[src/rtl/sd_access_scheduler.sv]
// Arbitrates the SD SPI controller between logging writes, FC reads and shutdown drain.
// A grant decided in IDLE/DRAIN becomes a one-cycle start pulse on the next cycle; one op is outstanding at a time.
module sd_access_scheduler #(
  parameter int          SECTOR_BYTES     = 512,
  parameter logic [31:0] START_SECTOR     = 32'd2048,
  parameter int          MAX_CONSEC_READS = 4,
  parameter int          TIMEOUT_CYCLES   = 10_500_000
) (
  input  logic        clk210_p,
  input  logic        reset_p,
  input  logic        sd_init_done_p,
  input  logic [15:0] wr_fifo_count_p,
  input  logic        rd_req_p,
  input  logic        shutdown_req_p,
  input  logic        sd_op_done_p,
  input  logic        sd_op_error_p,
  output logic        sd_op_start_p,
  output logic [1:0]  sd_op_type_p,
  output logic [31:0] sd_op_addr_p,
  output logic [31:0] sd_sectors_written_p,
  output logic [31:0] sd_sectors_read_p,
  output logic [1:0]  shutdown_ready_p,
  output logic        timeout_flag_p,
  output logic [15:0] sched_status_p
);

  typedef enum logic [2:0] {
    S_WAIT_INIT = 3'd0,
    S_IDLE      = 3'd1,
    S_ISSUE     = 3'd2,
    S_BUSY      = 3'd3,
    S_DRAIN     = 3'd4,
    S_HALT      = 3'd5,
    S_FAULT     = 3'd6
  } state_e;

  localparam logic [1:0] OP_NONE = 2'b00;
  localparam logic [1:0] OP_WR   = 2'b01;
  localparam logic [1:0] OP_RD   = 2'b10;

  localparam int             WD_W    = $clog2(TIMEOUT_CYCLES + 1);
  localparam logic [WD_W-1:0] WD_LAST = WD_W'(TIMEOUT_CYCLES - 1);
  localparam int             CR_W    = $clog2(MAX_CONSEC_READS + 1);
  localparam logic [CR_W-1:0] CR_MAX  = CR_W'(MAX_CONSEC_READS);

  state_e          state_q, state_d;
  logic [1:0]      op_type_q, op_type_d;
  logic [31:0]     op_addr_q, op_addr_d;
  logic [31:0]     wr_ptr_q, wr_ptr_d;
  logic [31:0]     rd_ptr_q, rd_ptr_d;
  logic [CR_W-1:0] consec_q, consec_d;
  logic            rd_pend_q, rd_pend_d;
  logic            rd_ovf_q, rd_ovf_d;
  logic            rd_und_q, rd_und_d;
  logic [7:0]      err_cnt_q, err_cnt_d;
  logic            timeout_q, timeout_d;
  logic            from_drain_q, from_drain_d;
  logic [WD_W-1:0] wd_q, wd_d;

  logic wr_elig, rd_elig, draining, done_ok, done_err;

  assign wr_elig  = wr_fifo_count_p >= 16'(SECTOR_BYTES);
  assign rd_elig  = rd_pend_q && ((consec_q < CR_MAX) || !wr_elig);
  assign done_ok  = (state_q == S_BUSY) && sd_op_done_p && !sd_op_error_p;
  assign done_err = (state_q == S_BUSY) && sd_op_done_p && sd_op_error_p;
  assign draining = (state_q == S_DRAIN) ||
                    (((state_q == S_ISSUE) || (state_q == S_BUSY)) && from_drain_q);

  always_comb begin
    state_d      = state_q;
    op_type_d    = op_type_q;
    op_addr_d    = op_addr_q;
    wr_ptr_d     = wr_ptr_q;
    rd_ptr_d     = rd_ptr_q;
    consec_d     = consec_q;
    rd_pend_d    = rd_pend_q;
    rd_ovf_d     = rd_ovf_q;
    rd_und_d     = rd_und_q;
    err_cnt_d    = err_cnt_q;
    timeout_d    = timeout_q;
    from_drain_d = from_drain_q;
    wd_d         = wd_q;

    case (state_q)
      S_WAIT_INIT: begin
        if (sd_init_done_p) state_d = S_IDLE;
      end
      S_IDLE: begin
        if (!sd_init_done_p) begin
          state_d = S_WAIT_INIT;
        end else if (shutdown_req_p) begin
          state_d = S_DRAIN;
        end else if (rd_elig) begin
          if (rd_ptr_q == wr_ptr_q) begin
            rd_pend_d = 1'b0;
            rd_und_d  = 1'b1;
          end else begin
            op_type_d = OP_RD;
            op_addr_d = START_SECTOR + rd_ptr_q;
            wd_d      = '0;
            state_d   = S_ISSUE;
          end
        end else if (wr_elig) begin
          op_type_d = OP_WR;
          op_addr_d = START_SECTOR + wr_ptr_q;
          wd_d      = '0;
          state_d   = S_ISSUE;
        end
      end
      S_ISSUE: begin
        wd_d    = wd_q + WD_W'(1);
        state_d = S_BUSY;
      end
      S_BUSY: begin
        if (sd_op_done_p) begin
          op_type_d    = OP_NONE;
          from_drain_d = 1'b0;
          state_d      = (from_drain_q || shutdown_req_p) ? S_DRAIN : S_IDLE;
          if (done_ok && (op_type_q == OP_WR)) begin
            wr_ptr_d = wr_ptr_q + 32'd1;
            consec_d = '0;
          end else if (done_ok) begin
            rd_ptr_d  = rd_ptr_q + 32'd1;
            rd_pend_d = 1'b0;
            if (consec_q < CR_MAX) consec_d = consec_q + CR_W'(1);
          end else if (done_err && (err_cnt_q != 8'hFF)) begin
            err_cnt_d = err_cnt_q + 8'd1;
          end
        end else if (wd_q == WD_LAST) begin
          timeout_d = 1'b1;
          op_type_d = OP_NONE;
          state_d   = S_FAULT;
        end else begin
          wd_d = wd_q + WD_W'(1);
        end
      end
      S_DRAIN: begin
        if (!sd_init_done_p) begin
          state_d = S_WAIT_INIT;
        end else if (wr_elig) begin
          op_type_d    = OP_WR;
          op_addr_d    = START_SECTOR + wr_ptr_q;
          wd_d         = '0;
          from_drain_d = 1'b1;
          state_d      = S_ISSUE;
        end else begin
          state_d = S_HALT;
        end
      end
      S_HALT: begin
        if (!sd_init_done_p)     state_d = S_WAIT_INIT;
        else if (!shutdown_req_p) state_d = S_IDLE;
      end
      default: state_d = S_FAULT;
    endcase

    // A read completing this cycle frees the request slot, so a pulse landing on it is kept.
    if (state_q == S_DRAIN) begin
      rd_pend_d = 1'b0;
    end else if (rd_req_p && !draining) begin
      if (rd_pend_q && !(done_ok && (op_type_q == OP_RD))) rd_ovf_d  = 1'b1;
      else                                                 rd_pend_d = 1'b1;
    end
  end

  always_ff @(posedge clk210_p or negedge reset_p) begin
    if (!reset_p) begin
      state_q      <= S_WAIT_INIT;
      op_type_q    <= OP_NONE;
      op_addr_q    <= '0;
      wr_ptr_q     <= '0;
      rd_ptr_q     <= '0;
      consec_q     <= '0;
      rd_pend_q    <= 1'b0;
      rd_ovf_q     <= 1'b0;
      rd_und_q     <= 1'b0;
      err_cnt_q    <= '0;
      timeout_q    <= 1'b0;
      from_drain_q <= 1'b0;
      wd_q         <= '0;
    end else begin
      state_q      <= state_d;
      op_type_q    <= op_type_d;
      op_addr_q    <= op_addr_d;
      wr_ptr_q     <= wr_ptr_d;
      rd_ptr_q     <= rd_ptr_d;
      consec_q     <= consec_d;
      rd_pend_q    <= rd_pend_d;
      rd_ovf_q     <= rd_ovf_d;
      rd_und_q     <= rd_und_d;
      err_cnt_q    <= err_cnt_d;
      timeout_q    <= timeout_d;
      from_drain_q <= from_drain_d;
      wd_q         <= wd_d;
    end
  end

  always_comb begin
    shutdown_ready_p = 2'b00;
    if ((state_q == S_HALT) || (state_q == S_FAULT)) shutdown_ready_p = 2'b11;
    else if (draining)                               shutdown_ready_p = 2'b01;
  end

  assign sd_op_start_p        = (state_q == S_ISSUE);
  assign sd_op_type_p         = op_type_q;
  assign sd_op_addr_p         = op_addr_q;
  assign sd_sectors_written_p = wr_ptr_q;
  assign sd_sectors_read_p    = rd_ptr_q;
  assign timeout_flag_p       = timeout_q;
  assign sched_status_p       = {err_cnt_q, 2'b00, rd_und_q, rd_ovf_q, rd_pend_q, state_q};

endmodule
[config.mk]
export PLATFORM = asap7
export DESIGN_NAME = sd_access_scheduler
export DESIGN_NICKNAME = d
export VERILOG_FILES = /design/src/rtl/sd_access_scheduler.sv
export SDC_FILE = /design/constraint.sdc
export NUM_CORES = 1
export LEC_CHECK = 0
export ABC_AREA = 1
export BUFFER_PORTS_ARGS = -buffer_cell BUFx3_ASAP7_75t_R
export CAP_MARGIN = 20
export CORE_UTILIZATION = 40
export CORNER = TC
export DETAILED_ROUTE_END_ITERATION = 6
export GPL_TIMING_DRIVEN = 0
export PLACE_DENSITY = 0.64
export SETUP_SLACK_MARGIN = 50.0
export SYNTH_ARGS = -nofsm -noshare
export SYNTH_HDL_FRONTEND = slang
export SYNTH_SLANG_ARGS = --single-unit
export TNS_END_PERCENT = 10
[constraint.sdc]
# times in ps, capacitances in fF
create_clock -name clk210_p -period 1065 [get_ports clk210_p]
set_input_delay 319.5 -clock clk210_p [delete_from_list [all_inputs] [get_ports clk210_p]]
set_output_delay 319.5 -clock clk210_p [all_outputs]
set_load 1 [all_outputs]
==> results.cfg, run 1 <==
[yosys]
synth.ff_latch_count = 141
synthCells = 1244
yosysWarnings = 1
syn_avg_cell_area_um2 = 0.128
ys.flop_type = DFFASRHQNx1
netlist_area_um2 = 159
synth_cell_types = 40
yosysSeqAreaShare_pct = 33.6
async_reset_ff_share_pct = 100

[routing]
routedWlPerCell_um = 2.23
drt_pass1_iterations = 4
drtIter0Drc = 193
drc = 0
num_vias = 11500
via_per_inst = 6.82
final_antenna_net_count = 0
wirelength_um = 3780

[job]
maxCapViolCount = 0

[critical_path]
cp_num_buf_inv = 3
path_class = reg2out
arrival_ps = 407
path_delay_family = buffers and inverters
path_max_fanout = 10
required_ps = 746
worst_setup_path_end_kind = primary output
max_stage_delay_ps = 84
cp_cell_sequence = NAND2x2 > INVx1 > BUFx2 > AO21x1 > AO21x1 > BUFx3
cp-start-kind = flop
cp_common_cell = AO21x1
cpMaxStageDelayCell = DFFASRHQNx1

[clock_tree]
ctsResizeCount = 0
clock-sinks = 141
clock_tree.root_cell = BUFx4
path_clk_slew_ps = 16
cts_setup_buffers = 0
clock_path_buffers = 2
clk_latency_ps = 89
cts_hold_buf = 0
ctsHtreeMaxLevel = 4
cts_tree = done
cts_inserted_buffers = 17

[die]
rows = 73
start_util_pct = 40.6
io_pins = 141
fp.dieW_um = 21.9
fp.dieArea_um2 = 482
fp.dieH_um = 21.9
core_um2 = 392

[sta]
final-setup-viol-count = 0
rsz0062_at_grt = false
fin_setup_tns_ps = 0
slew_headroom_pct = 65.6
finClkSkew_ps = 6.36
fin_ws_ps = 339
fmax_ghz = 1.38
fin_crit_ps = 726
finalHoldViolations = 0
fin_hold_ws_ps = 66.1
slew_violations = 0
worst_pin_slew_ps = 110
fin_crit_sh_pct = 68.2

[global_routing]
grt_pass1_vias = 10400
grt_max_degree = 56
grt_util_all_layers_pct = 9.61
grt_pass1_wl_um = 5750
overflow = 0

[place]
portBuffers = 129
dp.cells = 1663
gp_congestion = 0.594
dp_hpwl_um = 2980
place_ws_ps = 432

[power_and_ir_drop]
power_density_mw_per_mm2 = 4590
p_leak_nw = 153
vdd_drop_max_v = 0.00146
power_w = 0.000859

[status]
status = finished, final reports clean

[finish]
stdcell_count = 1694
post_route_cells_drive_above_1_share_pct = 26.3
num_antenna_cells = 0
syn_to_final_growth_pct = 17.6
final_net_count = 1559

[worst_hold_path]
holdCritPathClass = reg2reg
report_power, final:
group	leakage (nW)	switching [W]	internal (W)
registers	23.7	0.0000234	0.000183
clock network	7.15	0.0000668	0.0000864
logic	122	0.000287	0.000213
metrics by stage:
| stage | util (%) | cell area (um^2) |
|---|---|---|
| after floorplan | - | 165 |
| after global placement | 46.2 | 181 |
| after detailed placement | 46.5 | 182 |
| after CTS | 47.8 | 187 |
| after global routing | 47.8 | 187 |
| final | 47.8 | 187 |
synth_stat cells (2+ instances only):
cell type,n,area share [%]
NOR3x1,6,0.60
AO22x1,20,1.6
NAND2x1,175,9.6
INVx2,6,0.22
OAI21x1,91,6.7
NAND2x2,4,0.37
NOR2x1,148,8.1
XOR2x2,97,9.8
OA21x2,20,1.3
BUFx2,27,1.2
AO21x1,89,4.9
BUFx3,21,1.2
AOI22x1,2,0.18
OR2x2,2,0.11
XOR2x1,3,0.33
AND3x1,35,1.9
INVx5,2,0.13
OA22x2,2,0.18
OR3x1,19,1.0
NOR2x2,6,0.55
NAND3x1,44,4.4
AOI21x1,17,1.2
OR4x1,6,0.38
BUFx6f,8,0.73
BUFx4f,5,0.37
AND4x1,11,0.71
OAI22x1,3,0.27
DFFASRHQNx1,141,34
AND5x1,5,0.37
INVx1,180,4.9
AND2x2,39,2.1
OA211x2,2,0.15
per-layer routing:
| metal | routed length [um] | GRT usage (%) | part of all wire (%) |
|---|---|---|---|
| M2 | 1490 | 23.2 | 39 |
| M4 | 374 | 2.88 | 9.9 |
| M6 | 0 | 0 | 0 |
| M3 | 1850 | 19.0 | 49 |
| M5 | 64 | 1.79 | 1.7 |
| M7 | 0 | 0 | 0 |
worst paths after layout:
kind / slack [ps] / depth (start not counted) / end / startpoint
min: 66 / 3 / sd_op_addr_p[21] / sd_op_addr_p[21]
min in group asynchronous: 230 / 1 / sd_sectors_written_p[14] / reset_p
min reg2reg: 66 / 3 / sd_op_addr_p[21] / sd_op_addr_p[21]
max reg2reg: 673 / 8 / sd_sectors_read_p[0] / state_q[2]
max: 339 / 6 / shutdown_ready_p[0] / state_q[2]
max in group asynchronous: 718 / 3 / wd_q[6] / reset_p
cells by family (layout without fill, tap and decap cells):
logic type             after synthesis  count (layout)  synth area share (%)
flip-flops                         141             141                  33.6
AND/OR/NAND/NOR                    501             501                  30.5
buffers and inverters              250             413                  8.84
other                                2             143                0.0550
XOR/XNOR                           100             100                  10.1
AO/OA/AOI/OAI                      250             250                  16.9
tightest hold or removal path: cells and delay by family, from the launching register on:
kind	cells	cell delay (ps)
AOI/OAI and AO/OA	1	8
buffers and inverters	1	12
DFF	1	52
and+or+nand+nor	1	8
placed cells by master, fill, tap and decap left out, types with 6 or more instances in the layout:
cell type,count
INVx2,6
BUFx2,28
AOI21x1,17
NAND2x1,175
NOR2x1,148
DFFASRHQNx1,141
NAND3x1,44
OR4x1,6
AO22x1,20
BUFx6f,8
OR3x1,19
NOR3x1,6
OAI21x1,91
BUFx10,17
XOR2x2,97
AO21x1,89
BUFx3,149
AND2x2,39
OA21x2,20
TIEHIx1,141
AND4x1,11
INVx1,180
AND3x1,35
NOR2x2,6
area by class of cell:
cell class | count | area [um^2]
clock inverters | 8 | 0.685
plain buffers | 61 | 5.55
inverters | 189 | 8.51
repair buffers | 132 | 12.6
tie cells | 143 | 6.25
fillers | 2086 | 204
clock buffers | 23 | 4.34
flip-flops and latches | 141 | 53.5
well taps | 146 | 4.26
multi-input cells | 851 | 91.5
registers in the layout (all words and copies together) (netlist names):
name                  count
rd_und_q                  1
sd_op_type_p              2
rd_pend_q                 1
sd_sectors_written_p     32
from_drain_q              1
wd_q                     24
sd_op_addr_p             32
sd_sectors_read_p        32
err_cnt_q                 8
timeout_flag_p            1
state_q                   3
consec_q                  3
rd_ovf_q                  1
Power figures use the tool's default switching activity.
==> run 2: changes to the inputs <==
Settings changed: ABC_AREA 1 to 0, PLACE_DENSITY 0.64 to 0.65.
Clock period 1065 ps to 720 ps, I/O delays scaled along.
==> results.cfg, run 2 <==
[yosys]
ys.flop_type = DFFASRHQNx1
synth.ff_latch_count = 141
yosysWarnings = 1
yosysSeqAreaShare_pct = 42.1
synthCells = 889
synthTopCellsByCount = DFFASRHQNx1 (141), INVx1 (134), OR3x1 (73)
synthTopCellsByArea = DFFASRHQNx1 (42%), XNOR2x2 (8.6%), OR3x1 (5.0%), INVx1 (4.6%), XOR2x2 (4.2%)
syn_avg_cell_area_um2 = 0.143
async_reset_ff_share_pct = 100
yosysMostFrequentCell = DFFASRHQNx1
synth_top_cell_area_share_pct = 42.1
synth_area_leader_cell = DFFASRHQNx1
netlist_area_um2 = 127
synth_cell_types = 40

[critical_path]
cp-start-kind = flop
arrival_ps = 371
worst_setup_path_end_kind = primary output
cp_common_cell = BUFx2
endpoint = shutdown_ready_p[0]
crit_start = state_q[1]
required_ps = 504
path_class = reg2out
cpMaxStageDelayCell = DFFASRHQNx1
r2r-end = sd_op_addr_p[7]
max_stage_delay_ps = 70
r2r-start = sd_sectors_written_p[24]
cp_num_buf_inv = 4
cp_cell_sequence = BUFx2 > INVx1 > AND2x2 > BUFx2 > AO21x1 > BUFx3
cp_num_cells = 6
path_max_fanout = 10
r2r_cells = 9
path_delay_family = buffers and inverters
rrSetupSlack_ps = 291

[sta]
fin_setup_tns_ps = 0
worst_pin_slew_ps = 126
final-setup-viol-count = 0
fmax_ghz = 1.70
rsz0062_at_grt = false
fin_ws_ps = 133
finClkSkew_ps = 5.30
fin_crit_ps = 587
slew_headroom_pct = 60.6
finalHoldViolations = 0
fin_crit_sh_pct = 81.5
slew_violations = 0

[power_and_ir_drop]
power_density_mw_per_mm2 = 6560
vdd_drop_max_v = 0.00221
power_w = 0.00101
p_leak_nw = 116

[finish]
layout_common_cells = DFFASRHQNx1 (141), TIEHIx1 (141), BUFx3 (136), INVx1 (134), OR3x1 (73)
post_route_cells_drive_above_1_share_pct = 37.8
num_antenna_cells = 0
final_net_count = 1203
fill_cells = 1688
syn_to_final_growth_pct = 21.6
stdcell_count = 1322

[place]
dp_hpwl_um = 2260
dp.cells = 1291
place_ws_ps = 136
portBuffers = 129
gp_congestion = 0.557

[clock_tree]
clock_path_buffers = 2
path_clk_slew_ps = 16
clock_tree.root_cell = BUFx4
clk_latency_ps = 85
cts_inserted_buffers = 17
cts_tree = done
ctsResizeCount = 0
clock-sinks = 141
cts_setup_buffers = 0
cts_hold_buf = 0
ctsHtreeMaxLevel = 4

[routing]
wirelength_um = 2950
dr_wl_m3_um = 1460
route.m4.wl_um = 321
num_vias = 9249
routedWlPerCell_um = 2.23
drc = 0
drtIter0Drc = 222
via_per_inst = 7.00
drt-m2-wl_um = 1090
final_antenna_net_count = 0
drt_pass1_iterations = 4

[global_routing]
grt_pass1_wl_um = 4480
grt_pass1_vias = 8226
grt_max_degree = 52
grt_util_all_layers_pct = 9.17
overflow = 0

[worst_hold_path]
holdCritPathClass = reg2reg

[die]
fp.dieH_um = 19.8
io_pins = 141
fp.dieW_um = 19.8
start_util_pct = 40.7
core_um2 = 312
fp.dieArea_um2 = 392
rows = 65

[status]
status = finished, final reports clean

[job]
maxCapViolCount = 0
-- run 2: worst min-delay path by stage --
stage	from	endpoint	slack (ps)	cells after the start
floorplan	rd_ovf_q	rd_ovf_q	54	1
global placement	rd_ovf_q	rd_ovf_q	56	1
detailed placement	rd_ovf_q	rd_ovf_q	56	1
CTS	rd_ovf_q	rd_ovf_q	56	1
global route	rd_ovf_q	rd_ovf_q	57	1
finish	rd_ovf_q	rd_ovf_q	55	1
-- run 2: worst reg2reg max path, delay by kind of cell (launching register included) --
family,cells,stage delay [ps]
XOR/XNOR,1,38
AO/OA/AOI/OAI,3,94
AND/OR/NAND/NOR,3,142
flip-flops,1,84
buffers and inverters,2,49
-- run 2: logic make-up (layout without fill, tap and decap cells) --
group / count (synthesis) / after routing / synth area share (%)
xor+xnor: 106 / 106 / 13.5
buf+inv: 182 / 344 / 8.01
other cells: 2 / 143 / 0.0690
flops: 141 / 141 / 42.1
compound gates: 181 / 181 / 16.3
simple gates: 277 / 277 / 20.1
-- run 2: per-layer routing --
layer | part of all wire, % | GRT usage [%] | up-vias
M3 | 50 | 18.7 | 590
M4 | 11 | 2.95 | 88
M1 | - | - | 3413
M7 | 0 | 0 | -
M5 | 2.4 | 2.06 | 0
M2 | 37 | 21.0 | 5158
M6 | 0 | 0 | 0
-- run 2: report_power, final --
| group | total [W] | internal [W] | switching (W) |
|---|---|---|---|
| clock network | 0.000232 | 0.000137 | 0.0000949 |
| logic | 0.000470 | 0.000242 | 0.000228 |
| registers | 0.000310 | 0.000263 | 0.0000473 |
| total | 0.00101 | 0.000642 | 0.000371 |
-- run 2: cell type report --
class                      count  area, um^2  area share (%)
multi-input combinational    564        63.1            40.9
sequential                   141        53.5            34.7
timing repair buffer         131        12.2            7.89
tie                          143        6.25            4.05
inverter                     135        5.95            3.86
clock buffer                  24        4.68            3.03
buffer                        47        4.21            2.73
tap                          130        3.79            2.46
clock inverter                 7       0.598           0.388
-- run 2: metrics by stage --
stage / hold WS (ps) / area (um^2) / util [%]
after floorplan: 53.5 / 133 / -
after global placement: 56.0 / 148 / 47.5
after detailed placement: 56.1 / 149 / 47.8
after CTS: 55.7 / 154 / 49.5
after global routing: 56.6 / 154 / 49.5
final: 55.2 / 154 / 49.5
